<file path="src/rtl/imem_dmem_port_arbiter.sv">
// ---------------------------------------------------------------------------
// imem_dmem_port_arbiter
//
// Shares one single-port memory with fixed read latency between the core's
// instruction-fetch port (if_*) and its load/store data port (d_*). Only one
// transaction is outstanding at a time. A new access can be issued on the
// completion cycle of the previous one, so the memory can take one access
// every MEM_LAT cycles.
//
// Handshake: a requester raises *_req with stable address/data and holds it
// until it sees *_gnt high in the same cycle. The grant is combinational and
// coincides with the memory strobe (m_req). The response arrives as a
// single-cycle *_rvalid pulse MEM_LAT cycles later. There is no back-pressure
// on responses. A fetch response can be suppressed with if_kill.
//
// Arbitration: the data port wins. After STARVE_MAX data grants in a row
// while a fetch is waiting, the fetch wins once.
//
// Ports:
//   clk, rst_n          clock, asynchronous active-low reset
//   if_req/if_addr      fetch request and address
//   if_kill             discard the outstanding fetch response
//   if_gnt              fetch accepted this cycle
//   if_rvalid/if_rdata  fetch response pulse and data
//   d_req/d_we/d_addr/d_wdata  load/store request
//   d_gnt               data request accepted this cycle
//   d_rvalid/d_rdata    load data or store acknowledge (rdata 0 for stores)
//   m_req/m_we/m_addr/m_wdata  memory access strobe and command
//   m_rdata             memory read data, valid MEM_LAT cycles after m_req
// ---------------------------------------------------------------------------
module imem_dmem_port_arbiter #(
    parameter int ADDR_W     = 32,
    parameter int DATA_W     = 32,
    parameter int MEM_LAT    = 2,
    parameter int STARVE_MAX = 4
) (
    input  logic              clk,
    input  logic              rst_n,
    input  logic              if_req,
    input  logic [ADDR_W-1:0] if_addr,
    input  logic              if_kill,
    output logic              if_gnt,
    output logic              if_rvalid,
    output logic [DATA_W-1:0] if_rdata,
    input  logic              d_req,
    input  logic              d_we,
    input  logic [ADDR_W-1:0] d_addr,
    input  logic [DATA_W-1:0] d_wdata,
    output logic              d_gnt,
    output logic              d_rvalid,
    output logic [DATA_W-1:0] d_rdata,
    output logic              m_req,
    output logic              m_we,
    output logic [ADDR_W-1:0] m_addr,
    output logic [DATA_W-1:0] m_wdata,
    input  logic [DATA_W-1:0] m_rdata
);

    typedef enum logic {
        ST_IDLE = 1'b0,
        ST_WAIT = 1'b1
    } state_t;

    localparam logic [3:0] LAT_LAST   = 4'(MEM_LAT - 1);
    localparam logic [3:0] STARVE_LIM = 4'(STARVE_MAX);

    state_t     state_q, state_d;
    logic [3:0] lat_cnt_q, lat_cnt_d;
    logic       owner_q, owner_d;        // 0 = fetch, 1 = data
    logic       we_q, we_d;              // outstanding data access is a store
    logic [3:0] starve_cnt_q, starve_cnt_d;
    logic       kill_pend_q, kill_pend_d;

    logic completion;
    logic can_issue;
    logic fetch_wins;
    logic issue_if;
    logic issue_d;

    // Issue decision and arbitration.
    always_comb begin
        completion = (state_q == ST_WAIT) && (lat_cnt_q == LAT_LAST);
        // rst_n gates the combinational grant path so every output is 0
        // while reset is held, even with requests asserted.
        can_issue  = rst_n && ((state_q == ST_IDLE) || completion);
        fetch_wins = if_req && (!d_req || (starve_cnt_q == STARVE_LIM));
        issue_if   = can_issue && fetch_wins;
        issue_d    = can_issue && d_req && !fetch_wins;
    end

    // Request-side outputs.
    always_comb begin
        if_gnt  = issue_if;
        d_gnt   = issue_d;
        m_req   = issue_if || issue_d;
        m_we    = issue_d && d_we;
        m_addr  = '0;
        m_wdata = '0;
        if (issue_d) begin
            m_addr  = d_addr;
            m_wdata = d_wdata;
        end else if (issue_if) begin
            m_addr  = if_addr;
        end
    end

    // Response-side outputs. A kill on the completion cycle itself also
    // suppresses the fetch response.
    always_comb begin
        d_rvalid  = completion && owner_q;
        d_rdata   = (d_rvalid && !we_q) ? m_rdata : '0;
        if_rvalid = completion && !owner_q && !kill_pend_q && !if_kill;
        if_rdata  = if_rvalid ? m_rdata : '0;
    end

    // Next-state logic.
    always_comb begin
        state_d      = state_q;
        lat_cnt_d    = lat_cnt_q;
        owner_d      = owner_q;
        we_d         = we_q;
        kill_pend_d  = kill_pend_q;
        starve_cnt_d = starve_cnt_q;

        if (issue_if || issue_d) begin
            state_d     = ST_WAIT;
            lat_cnt_d   = '0;
            owner_d     = issue_d;
            we_d        = issue_d && d_we;
            kill_pend_d = 1'b0;
        end else if (state_q == ST_WAIT) begin
            if (completion) begin
                state_d     = ST_IDLE;
                lat_cnt_d   = '0;
                kill_pend_d = 1'b0;
            end else begin
                lat_cnt_d = lat_cnt_q + 4'd1;
                if (if_kill && !owner_q) begin
                    kill_pend_d = 1'b1;
                end
            end
        end

        // Counts data grants that overtook a waiting fetch.
        if (!if_req || issue_if) begin
            starve_cnt_d = '0;
        end else if (issue_d && (starve_cnt_q != STARVE_LIM)) begin
            starve_cnt_d = starve_cnt_q + 4'd1;
        end
    end

    always_ff @(posedge clk or negedge rst_n) begin
        if (!rst_n) begin
            state_q <= ST_IDLE;
        end else begin
            state_q <= state_d;
        end
    end

    always_ff @(posedge clk or negedge rst_n) begin
        if (!rst_n) begin
            lat_cnt_q    <= '0;
            owner_q      <= 1'b0;
            we_q         <= 1'b0;
            starve_cnt_q <= '0;
            kill_pend_q  <= 1'b0;
        end else begin
            lat_cnt_q    <= lat_cnt_d;
            owner_q      <= owner_d;
            we_q         <= we_d;
            starve_cnt_q <= starve_cnt_d;
            kill_pend_q  <= kill_pend_d;
        end
    end

endmodule

</file>
<file path="config.mk">
export PLATFORM = asap7
export DESIGN_NAME = imem_dmem_port_arbiter
export DESIGN_NICKNAME = d
export VERILOG_FILES = /design/src/rtl/imem_dmem_port_arbiter.sv
export SDC_FILE = /design/constraint.sdc
export NUM_CORES = 1
export LEC_CHECK = 0
export BUFFER_PORTS_ARGS = -buffer_cell BUFx2_ASAP7_75t_R
export CORE_MARGIN = 2.5
export CORE_UTILIZATION = 41
export CORNER = WC
export CTS_BUF_LIST = BUFx4_ASAP7_75t_R BUFx8_ASAP7_75t_R BUFx16f_ASAP7_75t_R
export CTS_CLUSTER_SIZE = 20
export DETAILED_ROUTE_END_ITERATION = 8
export PLACE_DENSITY = 0.95
export SKIP_CTS_REPAIR_TIMING = 1
export SLEW_MARGIN = 15
export SYNTH_ARGS = -nofsm -noshare
export SYNTH_HDL_FRONTEND = slang
export SYNTH_SLANG_ARGS = --single-unit
export TNS_END_PERCENT = 30
</file>
<file path="constraint.sdc">
# times in ps, capacitances in fF
create_clock -name clk -period 696 [get_ports clk]
set_input_delay 104.4 -clock clk [delete_from_list [all_inputs] [get_ports clk]]
set_output_delay 104.4 -clock clk [all_outputs]
set_load 0.5 [all_outputs]
</file>
==> results of run 1 <==
==> path summary, 6_finish.rpt <==
| check | from | end | slack [ps] | depth (start not counted) |
|---|---|---|---|---|
| max | state_q$_DFF_PN0_ | if_rdata[11] | 81 | 6 |
| min | rst_n | lat_cnt_q[3]$_DFFE_PN0P_ | 47 | 1 |
| max reg2reg | starve_cnt_q[0]$_DFFE_PN0P_ | starve_cnt_q[1]$_DFFE_PN0P_ | 244 | 4 |
| min reg2reg | kill_pend_q$_DFFE_PN0P_ | kill_pend_q$_DFFE_PN0P_ | 93 | 1 |
| max in group asynchronous | rst_n | lat_cnt_q[0]$_DFFE_PN0P_ | 620 | 1 |
| min in group clk | d_we | we_q$_DFFE_PN0P_ | 74 | 2 |
==> cells in the final DEF (no fill, tap or decap), drive strengths merged <==
master	instances
BUF	276
AND3	70
INV	45
AND2	39
NAND2	37
OAI22	32
DFFASRHQN	12
TIEHI	12
OA31	4
OR3	4
AND4	4
NOR2	3
OA21	3
AND5	2
OR2	2
XOR2	2
AO21	2
OA211	1
AOI21	1
OR4	1
AO31	1
AO211	1
AO32	1
AOI211	1
OAI21	1
AO221	1
==> worst max-delay path, cell delays in order (launching register included) <==
cell	delay, ps
DFFASRHQNx1	132
NOR2x1	42
AND2x2	43
AND4x1	45
BUFx2	90
AND2x2	58
BUFx2	29
==> routing by layer <==
| metal | vias up | GRT usage, % |
|---|---|---|
| M7 | - | 0 |
| M6 | 0 | 0 |
| M5 | 0 | 5.27 |
| M4 | 116 | 13.0 |
| M3 | 370 | 15.7 |
| M2 | 1858 | 15.4 |
| M1 | 1512 | - |
==> cell families after synthesis <==
kind of cell | after synthesis | synth area share [%]
other cells | 1 | 0.139
simple gates | 162 | 45.7
xor+xnor | 2 | 1.02
flops | 12 | 14.4
buf+inv | 78 | 15.5
compound gates | 49 | 23.1
==> flip-flops by register name, summed over array words and instances (netlist names) <==
signal / count
lat_cnt_q: 4
starve_cnt_q: 4
kill_pend_q: 1
owner_q: 1
state_q: 1
we_q: 1
==> power by group through the flow <==
stage / registers, mW / logic, mW / clock network, mW
finish: 0.0259 / 0.111 / 0.0108
global route: 0.0263 / 0.118 / 0.0115
CTS: 0.0259 / 0.112 / 0.0109
detailed placement: 0.0262 / 0.112 / 0
global placement: 0.0260 / 0.110 / 0
floorplan: 0.0240 / 0.0796 / 0
==> final cells by class <==
| type | instances | area share (%) |
|---|---|---|
| multi-input combinational | 213 | 43.0 |
| timing repair buffer | 273 | 39.2 |
| sequential | 12 | 8.87 |
| inverter | 45 | 3.84 |
| tap | 62 | 3.53 |
| tie | 12 | 1.02 |
| clock buffer | 3 | 0.597 |
==> flow_summary.ini, run 1 <==
[sta]
finClkSkew_ps = 2.29
setup-violations-final = 0
setup-tns-final_ps = 0
fin_ws_ps = 81.1
whs_ps = 47.3
fin_max_slew_vios = 0
hold_viol = 0
timing.final.crit_period_ps = 615
rsz_0062_raised_after_global_routing = no
slew_headroom_pct = 38.8
max_slew.worst_pin.slew_ps = 196
min_period_over_period_pct = 88.4
timing.fmax_mhz = 1630

[logic_synthesis]
yosysSeqAreaShare_pct = 14.4
synthesis.area_um2 = 31.5
postSynth.asyncResetShare_pct = 100
synth_commonest_cells = AND3x1, INVx1, AND2x2
yosys_warnings = 1
most_frequently_used_cell_type_in_the_post_synthesis_netlist = AND3x1
synth_ff_type = DFFASRHQNx1
synth.area.top_cells = AND3x1, OAI22x1, DFFASRHQNx1
synth.ff_latch_count = 12
postSynthCellCount = 304
yosys.area.top_type = AND3x1
post_synth.cell_area_avg_um2 = 0.104
yosys.area.top_type_share_pct = 19.1
netlist-cell-type-count = 30

[finish]
design_area_um2 = 51.3
post_route_cells_drive_above_1_share_pct = 59.3
num-fill-cells = 385
diodes = 0
final-seq-area_um2 = 4.55
finish.net_count = 694
area.growth.synth_to_final_pct = 62.6
stdcell_count = 620
finalCoreUtilization_pct = 70.4
multi_input_logic_area_um2 = 22.0

[clock_tree]
cts_tree = built
clockBufferDepth = 2
numClockSinks = 12
cts_inserted_buffers = 3
clkTransAtPathRegs_ps = 23
root_buffer = BUFx4
clk_latency_ps = 68
cts_max_level = 1

[floorplan]
die_area_um2 = 190
core_um2 = 72.8
num_rows = 31
dieWidth_um = 13.8
dieHeight_um = 13.8
pin_count = 268
initial_core_util_pct = 43.3

[route]
drt_wl_total_um = 1640
route.m4.wl_um = 419
detail-route-antenna-nets = 0
wl_per_cell_um = 2.64
drt_pass1_iterations = 4
detail_route.wirelength.m2_um = 452
wl_m3_um = 607
drc = 0
highest_layer = M5
dr_total_vias = 3856
drt-initial-drc-count = 119
drt-vias-per-instance = 6.22

[power_and_ir_drop]
p_switching_uw = 67.3
highest_ir_drop_seen_on_vdd_v = 0.00108
pwr-share-clk_pct = 7.3
power_switching_share_pct = 45.5
power.total_uw = 148
pwr_density_cell_mw_per_mm2 = 2890
power.share.combinational_pct = 75.2
power.share.sequential_pct = 17.5
static-leakage-power_nw = 760
intPower_uw = 79.9

[placement]
place_ws_ps = 131
gp_routability_congestion = 0.580
place_area_um2 = 51.0
cell_count_after_placement = 617
place_hpwl_um = 1460
port-buffer-count = 267

[global_routing]
aggregate_global_routing_overflow = 0
grt_max_degree = 71
via_count_of_the_first_global_routing_pass = 3656
grt_first_pass_wirelength_um = 2320
grt_use_total_pct = 9.78

[job]
max_cap_viol_count = 0

[setup_path]
crit_path_start_kind = flip-flop
critPathRequiredTime_ps = 592
setup.worst_path.class = reg -> out
worst_setup_path_end_kind = output port
critical_path_arrival_ps = 511
timing.critical_path.fanout_max = 33

[hold_path]
min_delay_worst_type = in -> async

[run_status]
run_status = finished clean
Power figures use the tool's default switching activity.
==> run 2, diff against run 1 <==
GPL_TIMING_DRIVEN = 0   (was not set)
RECOVER_POWER = 50   (was not set)
==> run 2 against run 1 <==
Net effect:
- sequential power down 7%
- utilization up 2.9 points
- power rose by 8.4%
- design area increased by 4.1%
- largest cell class is now buffers
- register-to-register slack better by 28 ps
- count of clock-buffer cells in the layout increased by 1
- worst hold slack worse by 0.30 ps
- sequential share of layout area shrank 0.35 points
==> flow_summary.ini, run 2 (synthesis gave the netlist of run 1 again) <==
[run_status]
run_status = finished clean

[floorplan]
die_area_um2 = 190
pin_count = 268
num_rows = 31
initial_core_util_pct = 43.3
dieWidth_um = 13.8
core_um2 = 72.8
dieHeight_um = 13.8

[sta]
timing.fmax_mhz = 1620
timing.final.crit_period_ps = 616
max_slew.worst_pin.slew_ps = 121
slew_headroom_pct = 62.1
hold_viol = 0
fin_max_slew_vios = 0
setup-violations-final = 0
finClkSkew_ps = 2.92
rsz_0062_raised_after_global_routing = no
setup-tns-final_ps = 0
min_period_over_period_pct = 88.5

[setup_path]
critPathRequiredTime_ps = 592
regToRegStartpoint = lat_cnt_q[1]$_DFFE_PN0P_
reg2regPathDepth = 6
setup.worst_path.class = reg -> out
timing.critical_path.fanout_max = 10
critical_path_arrival_ps = 512
r2r_setup_slack_ps = 272
crit_start = lat_cnt_q[1]$_DFFE_PN0P_
crit_path_start_kind = flip-flop
setup.worst_path.end = m_addr[21]
r2r-end = we_q$_DFFE_PN0P_
worst_setup_path_end_kind = output port

[finish]
layout_top_registers = lat_cnt_q x4, starve_cnt_q x4
layout_commonest_cell = BUFx2
diodes = 0
design_area_um2 = 53.4
area.growth.synth_to_final_pct = 69.3
mostFrequentLayoutCells = BUFx2, AND3x1, INVx1
stdcell_count = 646
finish.net_count = 719
post_route_cells_drive_above_1_share_pct = 60.8

[route]
drt_pass1_iterations = 3
drt-vias-per-instance = 6.25
wl_per_cell_um = 2.59
drt-initial-drc-count = 47
detail_route.wirelength.m2_um = 508
wl_m3_um = 614
dr_total_vias = 4038
route.m4.wl_um = 394
detail-route-antenna-nets = 0
drt_wl_total_um = 1680
highest_layer = M5
drc = 0

[clock_tree]
clkTransAtPathRegs_ps = 25
numClockSinks = 12
cts_max_level = 1
cts_tree = built
cts_inserted_buffers = 3
root_buffer = BUFx4
clk_latency_ps = 69
clockBufferDepth = 2

[job]
max_cap_viol_count = 0

[global_routing]
grt_use_total_pct = 10.1
aggregate_global_routing_overflow = 0
grt_max_degree = 20
via_count_of_the_first_global_routing_pass = 3852
grt_first_pass_wirelength_um = 2390

[power_and_ir_drop]
pwr_density_cell_mw_per_mm2 = 3000
static-leakage-power_nw = 805
highest_ir_drop_seen_on_vdd_v = 0.00115

[placement]
port-buffer-count = 265
gp_routability_congestion = 0.589
place_area_um2 = 53.1
place_hpwl_um = 1540
cell_count_after_placement = 642

[hold_path]
min_delay_worst_type = in -> async
==> run 2: cell types whose count changed in the layout (fill, tap and decap cells not counted), sizes merged <==
cell,delta
BUF,+26
==> run 2: worst min-delay path by stage <==
| stage | startpoint | endpoint | slack (ps) |
|---|---|---|---|
| floorplan | rst_n | kill_pend_q$_DFFE_PN0P_ | 76 |
| finish | rst_n | lat_cnt_q[2]$_DFFE_PN0P_ | 47 |
| global placement | kill_pend_q$_DFFE_PN0P_ | kill_pend_q$_DFFE_PN0P_ | 90 |
| CTS | rst_n | lat_cnt_q[3]$_DFFE_PN0P_ | 48 |
| detailed placement | kill_pend_q$_DFFE_PN0P_ | kill_pend_q$_DFFE_PN0P_ | 91 |
| global route | rst_n | lat_cnt_q[2]$_DFFE_PN0P_ | 47 |
==> run 2: layout make-up <==
| class | count | area, um2 |
|---|---|---|
| Multi-Input combinational cell | 213 | 21.9 |
| Fill cell | 407 | 19.4 |
| Timing Repair Buffer | 265 | 19.3 |
| Sequential cell | 12 | 4.55 |
| Buffer | 33 | 2.83 |
| Inverter | 45 | 1.97 |
| Tap cell | 62 | 1.81 |
| Tie cell | 12 | 0.525 |
| Clock buffer | 4 | 0.481 |
==> run 2: report_power, final <==
part | switching, mW | total [mW] | internal [mW]
combinational | 0.0606 | 0.121 | 0.0598
sequential | 0.00445 | 0.0242 | 0.0197
clock | 0.00520 | 0.0150 | 0.00980
==> run 2: routing by layer <==
| metal | vias up | global-route usage, % |
|---|---|---|
| M7 | - | 0 |
| M6 | 0 | 0 |
| M5 | 0 | 5.25 |
| M4 | 111 | 11.3 |
| M3 | 426 | 16.5 |
| M2 | 1938 | 17.4 |
| M1 | 1563 | - |
==> run 2: per-stage QoR <==
stage / hold slack, ps / utilization (%) / total power, mW / setup slack, ps
global placement: 90.2 / 73.0 / 0.146 / 148
finish: 47.0 / 73.4 / 0.160 / 79.7
CTS: 47.5 / 73.7 / 0.163 / 97.5
floorplan: 76.2 / - / 0.104 / 227
detailed placement: 91.2 / 73.0 / 0.148 / 143
global route: 47.3 / 73.4 / 0.168 / 57.6
==> run 2: critical path, stage by stage, from the launching register on <==
cell         delay (ps)
DFFASRHQNx1         101
AND3x1               69
AOI21x1              46
OR4x1                65
BUFx2                52
BUFx6f               48
OAI22x1              22
BUFx2                35
==> run 3, diff against run 2 <==
ABC_AREA = 1   (was not set)
CORE_UTILIZATION = 40   (was 41)
==> run 3 against run 2 <==
Net effect:
- via count decreased by 7.5%
- routed wire length decreased by 0.60%
- worst hold slack got worse by 8.3 ps
==> flow_summary.ini, run 3 <==
[run_status]
run_status = finished clean

[setup_path]
setup.worst_path.class = reg -> out
regToRegStartpoint = state_q$_DFF_PN0_
cp_slowest_cell = DFFASRHQNx1
r2r_setup_slack_ps = 254
critical_path.max_stage_delay_ps = 87
critical_path_arrival_ps = 535
timing.critical_path.fanout_max = 10
crit_path_start_kind = flip-flop
crit_start = state_q$_DFF_PN0_
crit_family = buffers and inverters
critPathRequiredTime_ps = 592
worstPathBufferInverterCount = 5
r2r-end = owner_q$_DFFE_PN0P_
crit_path_cell_trace = BUFx2, INVx1, AOI21x1, AND3x4, BUFx12f, BUFx12f, AND2x4, BUFx2
worst_setup_path_end_kind = output port
reg2regPathDepth = 6

[sta]
slew_headroom_pct = 55.9
rsz_0062_raised_after_global_routing = no
setup-tns-final_ps = 0
finClkSkew_ps = 4.13
hold_viol = 0
fin_max_slew_vios = 0
timing.final.crit_period_ps = 639
min_period_over_period_pct = 91.8
timing.fmax_mhz = 1560
max_slew.worst_pin.slew_ps = 141
setup-violations-final = 0

[floorplan]
core_um2 = 71.4
dieHeight_um = 13.6
pin_count = 268
num_rows = 31
die_area_um2 = 185
dieWidth_um = 13.6
initial_core_util_pct = 41.6

[placement]
place_hpwl_um = 1550
gp_routability_congestion = 0.576
cell_count_after_placement = 610
port-buffer-count = 267

[finish]
diodes = 0
area.growth.synth_to_final_pct = 74.7
layout_top_registers = lat_cnt_q x4, starve_cnt_q x4
post_route_cells_drive_above_1_share_pct = 67.4
finish.net_count = 687
layout_commonest_cell = BUFx2
stdcell_count = 614
mostFrequentLayoutCells = BUFx2, AND3x1, AND2x2
num-fill-cells = 392

[clock_tree]
numClockSinks = 12
cts_max_level = 1
cts_inserted_buffers = 3
clockBufferDepth = 2
clk_latency_ps = 70
root_buffer = BUFx4
clkTransAtPathRegs_ps = 27
cts_tree = built

[power_and_ir_drop]
pwr_density_cell_mw_per_mm2 = 3100
static-leakage-power_nw = 897
highest_ir_drop_seen_on_vdd_v = 0.000949

[logic_synthesis]
yosys_warnings = 1
yosys.area.top_type = AND3x1
post_synth.cell_area_avg_um2 = 0.110
synth.area.top_cells = AND3x1, DFFASRHQNx1, AND2x4
postSynthCellCount = 270
synth_commonest_cells = AND3x1, AND2x2, AO21x1
yosys.area.top_type_share_pct = 19.1
synthesis.area_um2 = 29.7
postSynth.asyncResetShare_pct = 100
netlist-cell-type-count = 22
synth_ff_type = DFFASRHQNx1
yosysSeqAreaShare_pct = 15.3
most_frequently_used_cell_type_in_the_post_synthesis_netlist = AND3x1
synth.ff_latch_count = 12

[route]
drt_wl_total_um = 1670
drc = 0
wl_per_cell_um = 2.71
drt_pass1_iterations = 4
drt-vias-per-instance = 6.09
detail-route-antenna-nets = 0
drt-initial-drc-count = 90
dr_total_vias = 3737

[global_routing]
via_count_of_the_first_global_routing_pass = 3694
grt_use_total_pct = 10.2
aggregate_global_routing_overflow = 0
grt_first_pass_wirelength_um = 2300
grt_max_degree = 15

[job]
max_cap_viol_count = 0

[hold_path]
min_delay_worst_type = in -> async
==> run 3: cell types whose count changed in the layout (fill, tap and decap cells not counted), moves of 4 or more <==
cell | before | now
BUFx12f | 0 | 4
NOR2x1 | 3 | 12
OR3x1 | 4 | 0
BUFx6f | 4 | 0
OAI22x1 | 32 | 0
BUFx3 | 9 | 2
AOI21x1 | 1 | 5
OA31x2 | 4 | 0
INVx1 | 45 | 13
AO21x1 | 2 | 34
AND3x1 | 70 | 65
AND2x4 | 0 | 29
OAI21x1 | 1 | 8
NAND2x1 | 37 | 16
==> run 3: how the worst max path moves through the flow <==
stage,slack [ps],cells past startpoint,to
5_1_grt,37,8,m_wdata[28]
3_3_place_gp,133,8,m_wdata[0]
4_1_cts,67,9,m_wdata[28]
2_1_floorplan,206,8,m_wdata[0]
3_5_place_dp,129,8,m_wdata[28]
6_report,57,8,m_wdata[28]
==> run 3: metrics by stage <==
| stage | total power [mW] | util [%] | cell area, um2 | hold slack, ps | setup WS (ps) |
|---|---|---|---|---|---|
| CTS | 0.162 | 72.7 | 51.9 | 39.7 | 66.9 |
| global placement | 0.145 | 72.1 | 51.5 | 84.1 | 133 |
| detailed placement | 0.147 | 72.1 | 51.5 | 86.2 | 129 |
| floorplan | 0.105 | - | 30.2 | 76.2 | 206 |
| global route | 0.169 | 72.7 | 51.9 | 40.5 | 37.0 |
| finish | 0.161 | 72.7 | 51.9 | 38.7 | 56.9 |
==> run 3: layout make-up <==
type	instances	area, um2	share of cell area [%]
well taps	62	1.81	3.48
repair buffers	267	19.5	37.5
inverters	14	0.627	1.21
plain buffers	23	2.46	4.75
multi-input cells	220	22.0	42.4
flip-flops and latches	12	4.55	8.76
tie cells	12	0.525	1.01
clock buffers	4	0.481	0.927
==> run 3: power by group <==
part | switching, mW | internal (mW)
sequential | 0.00595 | 0.0210
clock | 0.00548 | 0.00980
combinational | 0.0564 | 0.0614
==> run 3: cells by family after synthesis <==
| group | after synthesis | share of synthesized area, % |
|---|---|---|
| simple gates | 166 | 55.5 |
| compound gates | 49 | 15.8 |
| buf+inv | 37 | 10.5 |
| flops | 12 | 15.3 |
| xor+xnor | 5 | 2.70 |
| other cells | 1 | 0.147 |
==> run 3: worst register-to-register path: stages, from the launching register on <==
cell,delay [ps]
DFFASRHQNx1,82
BUFx2,47
INVx1,50
AOI21x1,83
AND3x4,71
BUFx2,51
AO21x1,33
==> run 3: metal layers <==
metal	track usage (%)	wire length, um
M6	0	0
M5	6.69	205
M7	0	0
M3	18.0	629
M4	10.5	391
M2	15.8	439
